[src/rtl/gb_apu_pkg.sv]
// Shared APU definitions: duty selection, the duty waveform lookup and the
// default channel widths.
package gb_apu_pkg;

    localparam int DEFAULT_PERIOD_W = 11;
    localparam int DEFAULT_LENGTH_W = 6;
    localparam int DEFAULT_VOL_W    = 4;
    localparam int DEFAULT_PRESCALE = 4;

    typedef enum logic [1:0] {
        DUTY_12 = 2'd0,
        DUTY_25 = 2'd1,
        DUTY_50 = 2'd2,
        DUTY_75 = 2'd3
    } duty_e;

    // High when the 8-step waveform selected by duty is high at this phase.
    function automatic logic duty_bit(input duty_e duty, input logic [2:0] phase);
        logic bit_v;
        case (duty)
            DUTY_12: bit_v = (phase == 3'd7);
            DUTY_25: bit_v = (phase[2:1] == 2'b11);
            DUTY_50: bit_v = phase[2];
            DUTY_75: bit_v = (phase <= 3'd5);
            default: bit_v = 1'b0;
        endcase
        return bit_v;
    endfunction

endpackage

[src/rtl/gb_pulse_channel_gen_if.sv]
// Control/data bundle between register file + frame sequencer (master) and
// one pulse channel (slave).
interface gb_pulse_channel_gen_if
    import gb_apu_pkg::*;
#(
    parameter int PERIOD_W = DEFAULT_PERIOD_W,
    parameter int LENGTH_W = DEFAULT_LENGTH_W,
    parameter int VOL_W    = DEFAULT_VOL_W
) ();

    logic                tick_length;
    logic                tick_envelope;
    logic                tick_sweep;
    logic                trigger;
    logic                dac_enable;
    logic                length_enable;
    logic [LENGTH_W-1:0] length_load;
    logic [1:0]          duty;
    logic [VOL_W-1:0]    initial_volume;
    logic                envelope_increasing;
    logic [2:0]          envelope_pace;
    logic [2:0]          sweep_pace;
    logic                sweep_decreasing;
    logic [2:0]          sweep_shift;
    logic [PERIOD_W-1:0] period;
    logic [VOL_W-1:0]    level;
    logic                enable;

    modport master (
        output tick_length, tick_envelope, tick_sweep, trigger, dac_enable,
               length_enable, length_load, duty, initial_volume,
               envelope_increasing, envelope_pace, sweep_pace,
               sweep_decreasing, sweep_shift, period,
        input  level, enable
    );

    modport slave (
        input  tick_length, tick_envelope, tick_sweep, trigger, dac_enable,
               length_enable, length_load, duty, initial_volume,
               envelope_increasing, envelope_pace, sweep_pace,
               sweep_decreasing, sweep_shift, period,
        output level, enable
    );

endinterface

[src/rtl/gb_sweep_unit.sv]
// Frequency sweep: shadow period, sweep timer and overflow detection. The kill
// output is combinational so the channel drops enable on the same edge.
module gb_sweep_unit
    import gb_apu_pkg::*;
#(
    parameter bit SWEEP_EN = 1'b1,
    parameter int PERIOD_W = DEFAULT_PERIOD_W
) (
    input  logic                clk,
    input  logic                reset,
    input  logic                start_i,
    input  logic                tick_i,
    input  logic [PERIOD_W-1:0] period_i,
    input  logic [2:0]          pace_i,
    input  logic                decreasing_i,
    input  logic [2:0]          shift_i,
    output logic [PERIOD_W-1:0] shadow_o,
    output logic                overflow_kill_o
);

    localparam logic [PERIOD_W:0] PERIOD_MAX = {1'b0, {PERIOD_W{1'b1}}};

    logic [PERIOD_W-1:0] shadow_q, shadow_d;
    logic [3:0]          timer_q, timer_d;
    logic [3:0]          timer_reload;
    logic [PERIOD_W:0]   calc_new;
    logic                new_ovf, chk_ovf, trig_ovf;
    logic                kill;

    function automatic logic [PERIOD_W:0] sweep_calc(input logic [PERIOD_W-1:0] base,
                                                     input logic dec,
                                                     input logic [2:0] sh);
        logic [PERIOD_W:0] b;
        b = {1'b0, base};
        return dec ? (b - (b >> sh)) : (b + (b >> sh));
    endfunction

    assign timer_reload = (pace_i == 3'd0) ? 4'd8 : {1'b0, pace_i};
    assign calc_new     = sweep_calc(shadow_q, decreasing_i, shift_i);
    assign new_ovf      = calc_new > PERIOD_MAX;
    assign chk_ovf      = sweep_calc(calc_new[PERIOD_W-1:0], decreasing_i, shift_i) > PERIOD_MAX;
    assign trig_ovf     = sweep_calc(period_i, 1'b0, shift_i) > PERIOD_MAX;

    always_comb begin
        shadow_d = shadow_q;
        timer_d  = timer_q;
        kill     = 1'b0;
        if (start_i) begin
            shadow_d = period_i;
            timer_d  = timer_reload;
            if ((shift_i != 3'd0) && !decreasing_i && trig_ovf) kill = 1'b1;
        end else if (tick_i) begin
            if (timer_q <= 4'd1) begin
                timer_d = timer_reload;
                if (pace_i != 3'd0) begin
                    if (new_ovf) begin
                        kill = 1'b1;
                    end else if (shift_i != 3'd0) begin
                        // The look-ahead check only kills; shadow keeps the first result.
                        shadow_d = calc_new[PERIOD_W-1:0];
                        if (chk_ovf) kill = 1'b1;
                    end
                end
            end else begin
                timer_d = timer_q - 4'd1;
            end
        end
    end

    always_ff @(posedge clk) begin
        if (reset) begin
            shadow_q <= '0;
            timer_q  <= '0;
        end else begin
            shadow_q <= shadow_d;
            timer_q  <= timer_d;
        end
    end

    assign shadow_o        = SWEEP_EN ? shadow_q : period_i;
    assign overflow_kill_o = SWEEP_EN & kill;

endmodule

[src/rtl/gb_pulse_channel_gen.sv]
// APU pulse channel (CH1/CH2): trigger, length, envelope, period divider and
// duty generator producing one registered level for the mixer.
module gb_pulse_channel_gen
    import gb_apu_pkg::*;
#(
    parameter int PERIOD_W = DEFAULT_PERIOD_W,
    parameter int LENGTH_W = DEFAULT_LENGTH_W,
    parameter int VOL_W    = DEFAULT_VOL_W,
    parameter int PRESCALE = DEFAULT_PRESCALE,
    parameter bit SWEEP_EN = 1'b1
) (
    input  logic                  clk,
    input  logic                  reset,
    gb_pulse_channel_gen_if.slave bus
);

    localparam int                 PS_W      = (PRESCALE > 1) ? $clog2(PRESCALE) : 1;
    localparam logic [PS_W-1:0]    PS_RELOAD = PS_W'(PRESCALE - 1);
    localparam logic [LENGTH_W:0]  LEN_FULL  = {1'b1, {LENGTH_W{1'b0}}};
    localparam logic [LENGTH_W:0]  LEN_ONE   = (LENGTH_W + 1)'(1);
    localparam logic [VOL_W-1:0]   VOL_MAX   = '1;
    localparam logic [VOL_W-1:0]   VOL_ONE   = VOL_W'(1);

    logic                trig_q, first_q;
    logic                enable_q, enable_d;
    logic [VOL_W-1:0]    level_q, level_d;
    logic [LENGTH_W:0]   len_ctr_q, len_ctr_d;
    logic [VOL_W-1:0]    vol_q, vol_d;
    logic [2:0]          env_timer_q, env_timer_d;
    logic [PERIOD_W-1:0] divider_q, divider_d;
    logic [PS_W-1:0]     prescaler_q, prescaler_d;
    logic [2:0]          phase_q, phase_d;
    logic                start;
    logic                tick_ok;
    logic [PERIOD_W-1:0] shadow;
    logic                overflow_kill;

    // first_q blanks the first cycle after reset so a trigger held through reset
    // is taken as the previous level rather than a fresh rising edge.
    assign start   = bus.trigger & ~trig_q & ~first_q;
    assign tick_ok = ~start & bus.dac_enable;

    gb_sweep_unit #(
        .SWEEP_EN (SWEEP_EN),
        .PERIOD_W (PERIOD_W)
    ) u_sweep (
        .clk             (clk),
        .reset           (reset),
        .start_i         (start),
        .tick_i          (bus.tick_sweep & tick_ok),
        .period_i        (bus.period),
        .pace_i          (bus.sweep_pace),
        .decreasing_i    (bus.sweep_decreasing),
        .shift_i         (bus.sweep_shift),
        .shadow_o        (shadow),
        .overflow_kill_o (overflow_kill)
    );

    always_comb begin
        enable_d    = enable_q;
        len_ctr_d   = len_ctr_q;
        vol_d       = vol_q;
        env_timer_d = env_timer_q;
        if (start) begin
            enable_d    = bus.dac_enable & ~overflow_kill;
            len_ctr_d   = LEN_FULL - {1'b0, bus.length_load};
            vol_d       = bus.initial_volume;
            env_timer_d = bus.envelope_pace;
        end else if (!bus.dac_enable) begin
            enable_d = 1'b0;
        end else begin
            if (bus.tick_length && bus.length_enable && (len_ctr_q != '0)) begin
                len_ctr_d = len_ctr_q - LEN_ONE;
                if (len_ctr_q == LEN_ONE) enable_d = 1'b0;
            end
            if (overflow_kill) enable_d = 1'b0;
            if (bus.tick_envelope && (bus.envelope_pace != 3'd0)) begin
                if (env_timer_q <= 3'd1) begin
                    env_timer_d = bus.envelope_pace;
                    if (bus.envelope_increasing) begin
                        if (vol_q != VOL_MAX) vol_d = vol_q + VOL_ONE;
                    end else if (vol_q != '0) begin
                        vol_d = vol_q - VOL_ONE;
                    end
                end else begin
                    env_timer_d = env_timer_q - 3'd1;
                end
            end
        end
    end

    // Divider counts up to all-ones, then reloads from the sweep shadow and steps the phase.
    always_comb begin
        divider_d   = divider_q;
        prescaler_d = prescaler_q;
        phase_d     = phase_q;
        if (start) begin
            divider_d   = bus.period;
            prescaler_d = PS_RELOAD;
            phase_d     = 3'd0;
        end else if (prescaler_q == '0) begin
            prescaler_d = PS_RELOAD;
            if (&divider_q) begin
                divider_d = shadow;
                phase_d   = phase_q + 3'd1;
            end else begin
                divider_d = divider_q + 1'b1;
            end
        end else begin
            prescaler_d = prescaler_q - 1'b1;
        end
    end

    assign level_d = (enable_q && duty_bit(duty_e'(bus.duty), phase_q)) ? vol_q : '0;

    always_ff @(posedge clk) begin
        if (reset) begin
            trig_q      <= 1'b0;
            first_q     <= 1'b1;
            enable_q    <= 1'b0;
            level_q     <= '0;
            len_ctr_q   <= '0;
            vol_q       <= '0;
            env_timer_q <= '0;
            divider_q   <= '0;
            prescaler_q <= '0;
            phase_q     <= '0;
        end else begin
            trig_q      <= bus.trigger;
            first_q     <= 1'b0;
            enable_q    <= enable_d;
            level_q     <= level_d;
            len_ctr_q   <= len_ctr_d;
            vol_q       <= vol_d;
            env_timer_q <= env_timer_d;
            divider_q   <= divider_d;
            prescaler_q <= prescaler_d;
            phase_q     <= phase_d;
        end
    end

    assign bus.level  = level_q;
    assign bus.enable = enable_q;

endmodule

[src/flat_wrapper.sv]
// flat-port wrapper written by rule: the top's interface ports become plain ports
module gb_pulse_channel_gen_flat import gb_apu_pkg::*;
#(
    parameter int PERIOD_W = DEFAULT_PERIOD_W,
    parameter int LENGTH_W = DEFAULT_LENGTH_W,
    parameter int VOL_W    = DEFAULT_VOL_W,
    parameter int PRESCALE = DEFAULT_PRESCALE,
    parameter bit SWEEP_EN = 1'b1
)
  (clk, reset, bus_tick_length, bus_tick_envelope, bus_tick_sweep, bus_trigger, bus_dac_enable, bus_length_enable, bus_length_load, bus_duty, bus_initial_volume, bus_envelope_increasing, bus_envelope_pace, bus_sweep_pace, bus_sweep_decreasing, bus_sweep_shift, bus_period, bus_level, bus_enable);
  gb_pulse_channel_gen_if #(.PERIOD_W(PERIOD_W), .LENGTH_W(LENGTH_W), .VOL_W(VOL_W)) bus_i ();
  input  logic clk;
  input  logic reset;
  input wire logic [$bits(bus_i.tick_length)-1:0] bus_tick_length;
  input wire logic [$bits(bus_i.tick_envelope)-1:0] bus_tick_envelope;
  input wire logic [$bits(bus_i.tick_sweep)-1:0] bus_tick_sweep;
  input wire logic [$bits(bus_i.trigger)-1:0] bus_trigger;
  input wire logic [$bits(bus_i.dac_enable)-1:0] bus_dac_enable;
  input wire logic [$bits(bus_i.length_enable)-1:0] bus_length_enable;
  input wire logic [$bits(bus_i.length_load)-1:0] bus_length_load;
  input wire logic [$bits(bus_i.duty)-1:0] bus_duty;
  input wire logic [$bits(bus_i.initial_volume)-1:0] bus_initial_volume;
  input wire logic [$bits(bus_i.envelope_increasing)-1:0] bus_envelope_increasing;
  input wire logic [$bits(bus_i.envelope_pace)-1:0] bus_envelope_pace;
  input wire logic [$bits(bus_i.sweep_pace)-1:0] bus_sweep_pace;
  input wire logic [$bits(bus_i.sweep_decreasing)-1:0] bus_sweep_decreasing;
  input wire logic [$bits(bus_i.sweep_shift)-1:0] bus_sweep_shift;
  input wire logic [$bits(bus_i.period)-1:0] bus_period;
  output wire logic [$bits(bus_i.level)-1:0] bus_level;
  output wire logic [$bits(bus_i.enable)-1:0] bus_enable;
  assign bus_i.tick_length = bus_tick_length;
  assign bus_i.tick_envelope = bus_tick_envelope;
  assign bus_i.tick_sweep = bus_tick_sweep;
  assign bus_i.trigger = bus_trigger;
  assign bus_i.dac_enable = bus_dac_enable;
  assign bus_i.length_enable = bus_length_enable;
  assign bus_i.length_load = bus_length_load;
  assign bus_i.duty = bus_duty;
  assign bus_i.initial_volume = bus_initial_volume;
  assign bus_i.envelope_increasing = bus_envelope_increasing;
  assign bus_i.envelope_pace = bus_envelope_pace;
  assign bus_i.sweep_pace = bus_sweep_pace;
  assign bus_i.sweep_decreasing = bus_sweep_decreasing;
  assign bus_i.sweep_shift = bus_sweep_shift;
  assign bus_i.period = bus_period;
  assign bus_level = bus_i.level;
  assign bus_enable = bus_i.enable;
  gb_pulse_channel_gen #(.PERIOD_W(PERIOD_W), .LENGTH_W(LENGTH_W), .VOL_W(VOL_W), .PRESCALE(PRESCALE), .SWEEP_EN(SWEEP_EN)) u_core (.clk(clk), .reset(reset), .bus(bus_i));
endmodule
[config.mk]
export PLATFORM = ihp-sg13g2
export DESIGN_NAME = gb_pulse_channel_gen_flat
export DESIGN_NICKNAME = d
export VERILOG_FILES = /design/src/rtl/gb_apu_pkg.sv /design/src/rtl/gb_pulse_channel_gen_if.sv /design/src/rtl/gb_sweep_unit.sv /design/src/rtl/gb_pulse_channel_gen.sv /design/src/flat_wrapper.sv
export SDC_FILE = /design/constraint.sdc
export NUM_CORES = 1
export LEC_CHECK = 0
export BUFFER_PORTS_ARGS = -buffer_cell sg13g2_buf_2
export CORE_MARGIN = 20
export CORE_UTILIZATION = 45
export CTS_BUF_LIST = sg13g2_buf_8 sg13g2_buf_16
export CTS_CLUSTER_SIZE = 7
export DETAILED_ROUTE_END_ITERATION = 8
export SLEW_MARGIN = 10
export SYNTH_ARGS = -nofsm -noshare
export SYNTH_HDL_FRONTEND = slang
export SYNTH_SLANG_ARGS = --single-unit
[constraint.sdc]
create_clock -name clk -period 11 [get_ports clk]
set_input_delay 0.55 -clock clk [delete_from_list [all_inputs] [get_ports clk]]
set_output_delay 0.55 -clock clk [all_outputs]
set_load 0.01 [all_outputs]
After elaboration in Yosys (flattened, before gate mapping)
Index checks and enable logic that the tools add are counted.
{"block": "totals", "input_bits": 42, "wordCells": 136, "output_inout_bits": 5, "latch_bits": 0, "reg_bits": 52, "mem_bits_ro": 0, "mem_count": 0, "ram_bits": 0}
{"block": "classes", "shift": 3, "div_mod_pow": 0, "reduce_logical": 34, "n_addsub": 14, "n_mux": 46, "bitwise_logic": 10, "n_mul": 0, "order_cmp": 6, "eq_ne": 11}
{"operator": "two-way mux 11 bit", "count": 9}
{"operator": "two-way mux 4 bit", "count": 11}
{"operator": "adder 11 x 12 -> 12 bit", "count": 3}
{"operator": "greater-than comparator 12 x 11 -> 1 bit (second input constant)", "count": 3}
{"operator": ">> shifter 11 x 3 -> 12 bit", "count": 3}
{"operator": "two-way mux 12 bit", "count": 2}
{"operator": "subtractor 11 x 12 -> 12 bit", "count": 2}
{"operator": "two-way mux 7 bit", "count": 3}
{"operator": "nonzero test 2 bit", "count": 9}
{"operator": "two-way mux 1 bit", "count": 14}
{"operator": "two-way mux 3 bit", "count": 4}
{"operator": "AND reduction 12 bit", "count": 1}
{"operator": "nonzero test 3 bit", "count": 4}
{"operator": "adder 11 x 1 -> 11 bit (second input constant)", "count": 1}
{"operator": "AND reduction 11 bit", "count": 1}
{"operator": "AND reduction 5 bit", "count": 2}
{"operator": "inequality test 4 x 1 -> 1 bit (second input constant)", "count": 2}
{"operator": "subtractor 4 x 1 -> 4 bit (second input constant)", "count": 2}
{"operator": "equality test 7 x 1 -> 1 bit (second input constant)", "count": 1}
{"operator": "nonzero test 7 bit", "count": 1}
{"operator": "subtractor 7 x 1 -> 7 bit (second input constant)", "count": 1}
{"operator": "subtractor 7 x 6 -> 7 bit (first input constant)", "count": 1}
{"operator": "equality test 2 bit (second input constant)", "count": 3}
{"operator": "logical AND 1 bit", "count": 6}
{"operator": "22 further kinds", "count": 35}

Longest topological paths before layout
Gate-level depths: netlist of the first run.
{"block": "depth", "depth_word": 17, "mapped_depth": 28, "mapped_depth_nobuf": 19}

Hierarchy
From an unflattened synthesis of the first run, not the netlist that was laid out.
{"block": "unflattened", "cells_unflattened": 974, "area_unflattened_um2": 12347.7}
{"mod": "gb_sweep_unit", "n_inst": 1, "area_each_um2": 8236.5, "seq_area_each_um2": 734.8, "cells_each": 710}
{"mod": "gb_pulse_channel_gen", "n_inst": 1, "area_each_um2": 4111.2, "seq_area_each_um2": 1812.6, "cells_each": 264}

Least setup slack after synthesis of the first run
No wires, ideal clock.
{"block": "synth_path", "path_type": "input-to-reg", "startpoint": "input port bus_sweep_shift[0]", "endpoint": "register u_core.enable_q (netlist: u_core.bus.enable)", "path_buffers": 7, "setup_time_ps": 116, "path_slack_ps": 7031, "cell_stages": 26, "arrival_time_ps": 3853, "required_time_ps": 10884, "cell_sequence": "buf_8 > buf_16 > mux2_2 > mux4_1 > buf_8 > nor4_2 > nand3_1 > buf_4 > a221oi_1 > buf_2 > o21ai_1 > and2_1 > a221oi_1 > nand3_1 > buf_4 > mux4_1 > or4_1 > a221oi_1 > nand3_1 > buf_4 > nor3_2 > nor3_1 > nor4_2 > nand3_1 > o21ai_1 > or4_1"}
{"block": "synth_via", "elab_chain_cells": 17, "elab_cells_between_ends": 32, "classes_between": "5 x add/sub; 3 x order compare; 2 x eq/ne; 3 x shift; 13 x mux; 2 x bitwise; 4 x reduce/logical"}
{"item": "from (decl)", "line_no": "flat_wrapper.sv:27", "text": "input wire logic [$bits(bus_i.sweep_shift)-1:0] bus_sweep_shift;"}
{"item": ">> shifter 11 x 3 -> 12 bit", "line_no": "gb_sweep_unit.sv:35", "text": "return dec ? (b - (b >> sh)) : (b + (b >> sh));"}
{"item": "adder 11 x 12 -> 12 bit or subtractor 11 x 12 -> 12 bit (tied branches)", "line_no": "gb_sweep_unit.sv:35"}
{"item": "two-way mux 12 bit", "line_no": "gb_sweep_unit.sv:35"}
{"item": ">> shifter 11 x 3 -> 12 bit", "line_no": "gb_sweep_unit.sv:35"}
{"item": "adder 11 x 12 -> 12 bit or subtractor 11 x 12 -> 12 bit (tied branches)", "line_no": "gb_sweep_unit.sv:35"}
{"item": "two-way mux 12 bit", "line_no": "gb_sweep_unit.sv:35"}
{"item": "greater-than comparator 12 x 11 -> 1 bit", "line_no": "gb_sweep_unit.sv:41", "text": "assign chk_ovf = sweep_calc(calc_new[PERIOD_W-1:0], decreasing_i, shift_i) > PERIOD_MAX;"}
{"item": "two-way mux 1 bit", "line_no": "gb_sweep_unit.sv:61", "text": "if (chk_ovf) kill = 1'b1;"}
{"item": "two-way mux 1 bit", "line_no": "gb_sweep_unit.sv:58", "text": "end else if (shift_i != 3'd0) begin"}
{"item": "two-way mux 1 bit", "line_no": "gb_sweep_unit.sv:56", "text": "if (new_ovf) begin"}
{"item": "two-way mux 1 bit", "line_no": "gb_sweep_unit.sv:55", "text": "if (pace_i != 3'd0) begin"}
{"item": "two-way mux 1 bit", "line_no": "gb_sweep_unit.sv:53", "text": "if (timer_q <= 4'd1) begin"}
{"item": "two-way mux 1 bit", "line_no": "gb_sweep_unit.sv:52", "text": "end else if (tick_i) begin"}
{"item": "two-way mux 1 bit *", "line_no": "gb_sweep_unit.sv:48", "text": "if (start_i) begin"}
{"item": "two-way mux 1 bit or inverter 1 bit (tied branches)", "line_no": "gb_pulse_channel_gen.sv:76, gb_pulse_channel_gen.sv:65"}
{"item": "two-way mux 1 bit or bitwise AND 1 bit (tied branches)", "line_no": "gb_pulse_channel_gen.sv:69, gb_pulse_channel_gen.sv:65"}
{"item": "two-way mux 1 bit", "line_no": "gb_pulse_channel_gen.sv:64", "text": "if (start) begin"}
{"item": "to (signal assigned)", "line_no": "gb_pulse_channel_gen.sv:131", "text": "enable_q <= enable_d;"}
{"item": "to (decl)", "line_no": "gb_pulse_channel_gen.sv:25", "text": "logic enable_q, enable_d;"}
Mark *: on every way between the ends. The rest lies on a longest branch, timed or not.
A chain may end at the register's enable or synchronous reset.

Final worst setup path of the first run
Same ends and word-level chain as after synthesis.

==> results of run 1 <==
power by group:
group / switching (uW) / total (uW) / internal, uW
logic: 306 / 496 / 190
registers: 10.7 / 283 / 272
clock network: 46.9 / 109 / 61.3
total: 364 / 888 / 523
sequential cells by signal, summed over array words and instances, names as in the netlist, 2 cells and up:
signal / count
u_core.divider_q: 11
u_core.vol_q: 4
u_core.bus.level: 4
u_core.u_sweep.shadow_o: 11
u_core.prescaler_q: 2
u_core.phase_q: 3
u_core.u_sweep.timer_q: 4
u_core.len_ctr_q: 7
u_core.env_timer_q: 3
synthesized netlist by cell type, drive strengths merged, types with 18 or more instances:
| library cell | count | area share, % |
|---|---|---|
| a21o | 25 | 2.5 |
| a21oi | 108 | 7.9 |
| a221oi | 39 | 4.5 |
| a22oi | 33 | 2.8 |
| and2 | 36 | 2.6 |
| and3 | 18 | 1.8 |
| buf | 112 | 8.0 |
| dfrbpq | 52 | 20 |
| inv | 34 | 1.5 |
| mux2 | 44 | 6.4 |
| nand2 | 95 | 5.5 |
| nand2b | 19 | 1.4 |
| nand3 | 45 | 3.2 |
| nand4 | 22 | 1.9 |
| nor2 | 102 | 6.0 |
| nor3 | 38 | 2.8 |
| o21ai | 82 | 5.9 |
| xnor2 | 24 | 2.8 |
layer usage:
layer,global-route usage (%),up-vias,wire length (um)
Metal2,21.6,3484,14600
Metal4,0.0522,2,1080
Metal5,0,-,11
Metal1,-,3841,-
Metal3,15.1,210,13500
path summary, 6_finish.rpt:
check,depth (start not counted),endpoint,slack (ns),start
setup / recovery,21,u_core.bus.enable,5.93,bus_sweep_shift[0]
setup reg to reg,19,u_core.bus.enable,6.40,u_core.u_sweep.shadow_o[7]
hold / removal,2,u_core.u_sweep.timer_q[3],0.30,u_core.u_sweep.timer_q[3]
hold reg to reg,2,u_core.u_sweep.timer_q[3],0.30,u_core.u_sweep.timer_q[3]
area by class of cell:
type                            instances  area share [%]
Multi-Input combinational cell        834            67.0
Clock inverter                          4           0.165
Clock buffer                            9            1.61
Timing Repair Buffer                  127            7.62
Inverter                               34            1.42
Sequential cell                        52            19.3
Tie cell                               52            2.86
cell families after synthesis:
family / synth area share (%)
simple gates: 32.4
xor+xnor: 4.50
buf+inv: 9.44
compound gates: 23.7
flops: 20.2
mux: 9.68
other cells: 0.0576
per-stage QoR:
step	total power (uW)	utilization [%]	hold WS (ns)
floorplan	677	-	0.277
global placement	764	47.8	0.294
detailed placement	767	47.8	0.295
CTS	880	48.6	0.305
global route	944	48.6	0.320
finish	888	48.6	0.298
critical path, stage by stage:
cell	delay (ns)
buf_2	0.09
buf_1	0.22
mux2_1	0.28
mux4_1	0.25
nor4_2	0.37
nand3_1	0.36
a221oi_1	0.43
o21ai_1	0.13
and2_1	0.10
a221oi_1	0.26
nand3_1	0.28
mux4_1	0.25
or4_1	0.22
a221oi_1	0.22
nand3_1	0.31
nor3_2	0.18
nor3_1	0.08
nor4_2	0.21
nand3_1	0.12
o21ai_1	0.09
or4_1	0.10
==> impl_metrics.tcl, run 1 <==
set metrics [dict create \
    outcome "complete, no violations" \
    place_inst 1099 \
    gp_congestion 0.499 \
    wl_per_cell_um 26.2 \
    worstSkewPairLatency_ns 0.18 \
    synthDistinctLibCells 38 \
    numCtsBuffers 9 \
    ys_warn_count 1 \
    skew_ns 0.00547 \
    ioPinCount 47 \
    ir_drop_mv 0.929 \
    critical_path.max_fanout 8 \
    slew_violations 0 \
    p_leak_uw 0.904 \
    std_cell_rows 43 \
    overflow 0 \
    drive_above_1_share_pct 6.03 \
    place_area_sq_um 13000 \
    antenna_left 0 \
    wirelength_mm 29.1 \
    cts_tree "built" \
    final_common_cell "a21oi_1" \
    die-area_sq_um 43000 \
    root_buffer "buf_8" \
    rsz0062_at_grt "no" \
    crit_path_end_kind "flip-flop" \
    areaGrowthSynthToFinish_pct 4.83 \
    cts_hold_buf 0 \
    layout.nets 1152 \
    cts_max_level 3 \
    startpoint_type "input port" \
    period_share_pct 46.1 \
    cts_max_path_buffers 2 \
    drt_pre_antenna_iters 4 \
    grt_usage_pct 9.02 \
    n_antenna_cell 0 \
    grt_max_degree 9 \
    netlist_area_sq_um 12600 \
    fillCellCount 1736 \
    post-cts-setup-buffers 0 \
    start_util_pct 46.4 \
    seq_area_sq_um 2550 \
    crit_required_ns 11.06 \
    layout_common_cells "a21oi_1 (105), nor2_1 (99), nand2_1 (95), o21ai_1 (82), buf_1 (81)" \
    avgSynthCellArea_sq_um 12.2 \
    antenna_found_initial 0 \
    setup_viol 0 \
    setup-tns-final_ns 0 \
    min_period_ns 5.07 \
    hold_viol 0 \
    synth_cells 1033 \
    die_h_um 207 \
    vias 7537 \
    die_x_um 207 \
    cap_violations 0 \
    synth_seq_cells 52 \
    worst_slack_ns 5.93 \
    criticalPathCategory "in2reg" \
    layout.cells.non_filler 1112 \
    viasPerCell 6.78 \
    yosys_most_used_dff "dfrbpq_1" \
    fin_area_sq_um 13200 \
    drc 0 \
    hp-class "reg2reg" \
    ys_seq_area_share_pct 20.2 \
    fmax_mhz 197 \
    clock-sinks 52 \
    grt_pass1_wl_mm 46.3 \
    path_clk_slew_ns 0.03 \
    design.core.area_sq_um 27200 \
    post_cts_resized 0 \
    num_tap_cells 0 \
    p_per_area_nw_per_um2 67.3 \
    dp_hpwl_mm 23.5 \
    drv_fanout 0 \
    drtIter0Drc 403 \
    multiInputGateArea_sq_um 8850 \
    worst_pin_slew_ns 0.615 \
    dpl_worst_slack_ns 5.86 \
    grt_pass1_vias 7428 \
    slew_headroom_pct 75.5 \
    io_buffers 46 \
    arrival_ns 5.13 \
]
No activity file was read; power rests on OpenSTA's default activity.
==> run 2, diff against run 1 <==
- clock period: 11 -> 5.1 ns (I/O delays scaled with it)
==> run 2 against run 1 <==
Worst setup slack worse by 5.5 ns. Critical path depth is 1 lower. Count of clock-buffer cells in the layout stayed put. Critical path type unchanged. Final cell count hardly changed.
==> impl_metrics.tcl, run 2 (same netlist as run 1, synthesis figures left out) <==
set metrics [dict create \
    outcome "complete, no violations" \
    fmax_mhz 216 \
    crit_required_ns 5.16 \
    die-area_sq_um 43000 \
    grt_usage_pct 8.97 \
    start_util_pct 46.4 \
    clock-sinks 52 \
    drtIter0Drc 364 \
    slew_headroom_pct 78.8 \
    viasPerCell 6.72 \
    layout_common_cells "a21oi_1 (105), nor2_1 (99), nand2_1 (95), o21ai_1 (82), buf_1 (82)" \
    cap_violations 0 \
    path_cells "buf_2 > buf_1 > mux2_1 > mux4_1 > nor4_2 > nor2_1 > xnor2_1 > nand4_1 > nand4_1 > nand3_1 > mux4_1 > or4_1 > a221oi_1 > nand3_1 > nor3_2 > nor3_1 > nor4_2 > nand3_1 > o21ai_1 > or4_1" \
    final_common_cell "a21oi_1" \
    fillCellCount 1764 \
    cts_hold_buf 0 \
    p_per_area_nw_per_um2 145 \
    overflow 0 \
    path_clk_slew_ns 0.03 \
    gp_congestion 0.489 \
    p_int_uw 1130 \
    cts_tree "built" \
    setup_viol 0 \
    cts_max_path_buffers 2 \
    grt_pass1_wl_mm 46.0 \
    root_buffer "buf_8" \
    arrival_ns 4.69 \
    antenna_left 0 \
    startpoint_type "input port" \
    post-cts-setup-buffers 0 \
    slew_violations 0 \
    hp-class "in2reg" \
    cts_max_level 3 \
    io_buffers 46 \
    areaGrowthSynthToFinish_pct 4.88 \
    p_sw_uw 784 \
    critical_path.max_fanout 8 \
    wl_per_cell_um 26.2 \
    drive_above_1_share_pct 6.02 \
    numCtsBuffers 9 \
    drt_pre_antenna_iters 4 \
    clockPowerShare_pct 12.2 \
    layout.nets 1153 \
    post_cts_resized 0 \
    n_antenna_cell 0 \
    std_cell_rows 43 \
    drv_fanout 0 \
    crit_path_top_delay_cell "nand4_1" \
    critPathMaxStageDelay_ns 0.52 \
    switching_share_pct 40.9 \
    wirelength_mm 29.2 \
    vias 7481 \
    die_h_um 207 \
    dp_hpwl_mm 23.6 \
    num_tap_cells 0 \
    criticalPathCategory "in2reg" \
    power.total_uw 1910 \
    comb_power_share_pct 56.0 \
    ioPinCount 47 \
    design.core.area_sq_um 27200 \
    grt_max_degree 9 \
    worstSkewPairLatency_ns 0.18 \
    drc 0 \
    worst_slack_ns 0.472 \
    ir_drop_mv 2.83 \
    crit_path_end_kind "flip-flop" \
    period_share_pct 90.8 \
    antenna_found_initial 0 \
    worst_pin_slew_ns 0.531 \
    min_period_ns 4.63 \
    grt_pass1_vias 7370 \
    dpl_worst_slack_ns 0.440 \
    setup-tns-final_ns 0 \
    hold_viol 0 \
    seq_power_share_pct 31.9 \
    die_x_um 207 \
    path_common_cell "nand3_1" \
    p_leak_uw 0.895 \
    rsz0062_at_grt "no" \
    skew_ns 0.00321 \
]
==> run 2: critical path: cells and delay by family <==
| family | cells | cell delay, ns |
|---|---|---|
| buf+inv | 2 | 0.31 |
| mux | 3 | 0.72 |
| compound gates | 2 | 0.34 |
| xor+xnor | 1 | 0.24 |
| simple gates | 12 | 2.80 |
==> run 2: area by class of cell <==
| type | count | area [sq um] | area share, % |
|---|---|---|---|
| multi-input cells | 834 | 8850 | 67.0 |
| flip-flops and latches | 52 | 2550 | 19.3 |
| repair buffers | 128 | 1010 | 7.67 |
| tie cells | 52 | 377 | 2.86 |
| clock buffers | 9 | 212 | 1.61 |
| inverters | 34 | 187 | 1.42 |
| clock inverters | 4 | 21.8 | 0.165 |
==> run 2: metrics by stage <==
| step | hold WS (ns) | utilization [%] | cell area [sq um] | instances |
|---|---|---|---|---|
| 6_report | 0.254 | 48.6 | 13200 | 1113 |
| 5_1_grt | 0.242 | 48.6 | 13200 | 1113 |
| 4_1_cts | 0.246 | 48.6 | 13200 | 1113 |
| 3_5_place_dp | 0.298 | 47.8 | 13000 | 1100 |
| 3_3_place_gp | 0.296 | 47.8 | 13000 | 1100 |
| 2_1_floorplan | 0.277 | - | 13000 | 1084 |
==> run 2: power groups by stage <==
stage | Clock, uW | Sequential, uW | Combinational [uW]
4_1_cts | 239 | 610 | 1050
2_1_floorplan | 0 | 600 | 859
3_5_place_dp | 0 | 615 | 1040
3_3_place_gp | 0 | 615 | 1030
5_1_grt | 256 | 613 | 1160
6_report | 233 | 610 | 1070
==> run 2: path summary, 6_finish.rpt <==
check,from,end,slack (ns),depth (start not counted)
worst max-delay path,bus_sweep_shift[0],u_core.bus.enable,0.47,20
worst min-delay path,bus_trigger,u_core.trig_q,0.25,3
worst max register to register,u_core.u_sweep.shadow_o[4],u_core.bus.enable,0.49,21
worst min register to register,u_core.u_sweep.timer_q[3],u_core.u_sweep.timer_q[3],0.30,2
==> run 2: metal layers <==
metal / up-vias / routed length, um / share of wire, % / global-route usage [%]
Metal5: - / 171 / 0.59 / 0.181
Metal4: 7 / 827 / 2.8 / 0.0418
Metal3: 167 / 13500 / 46 / 15.0
Metal2: 3472 / 14700 / 50 / 21.3
Metal1: 3835 / - / - / -
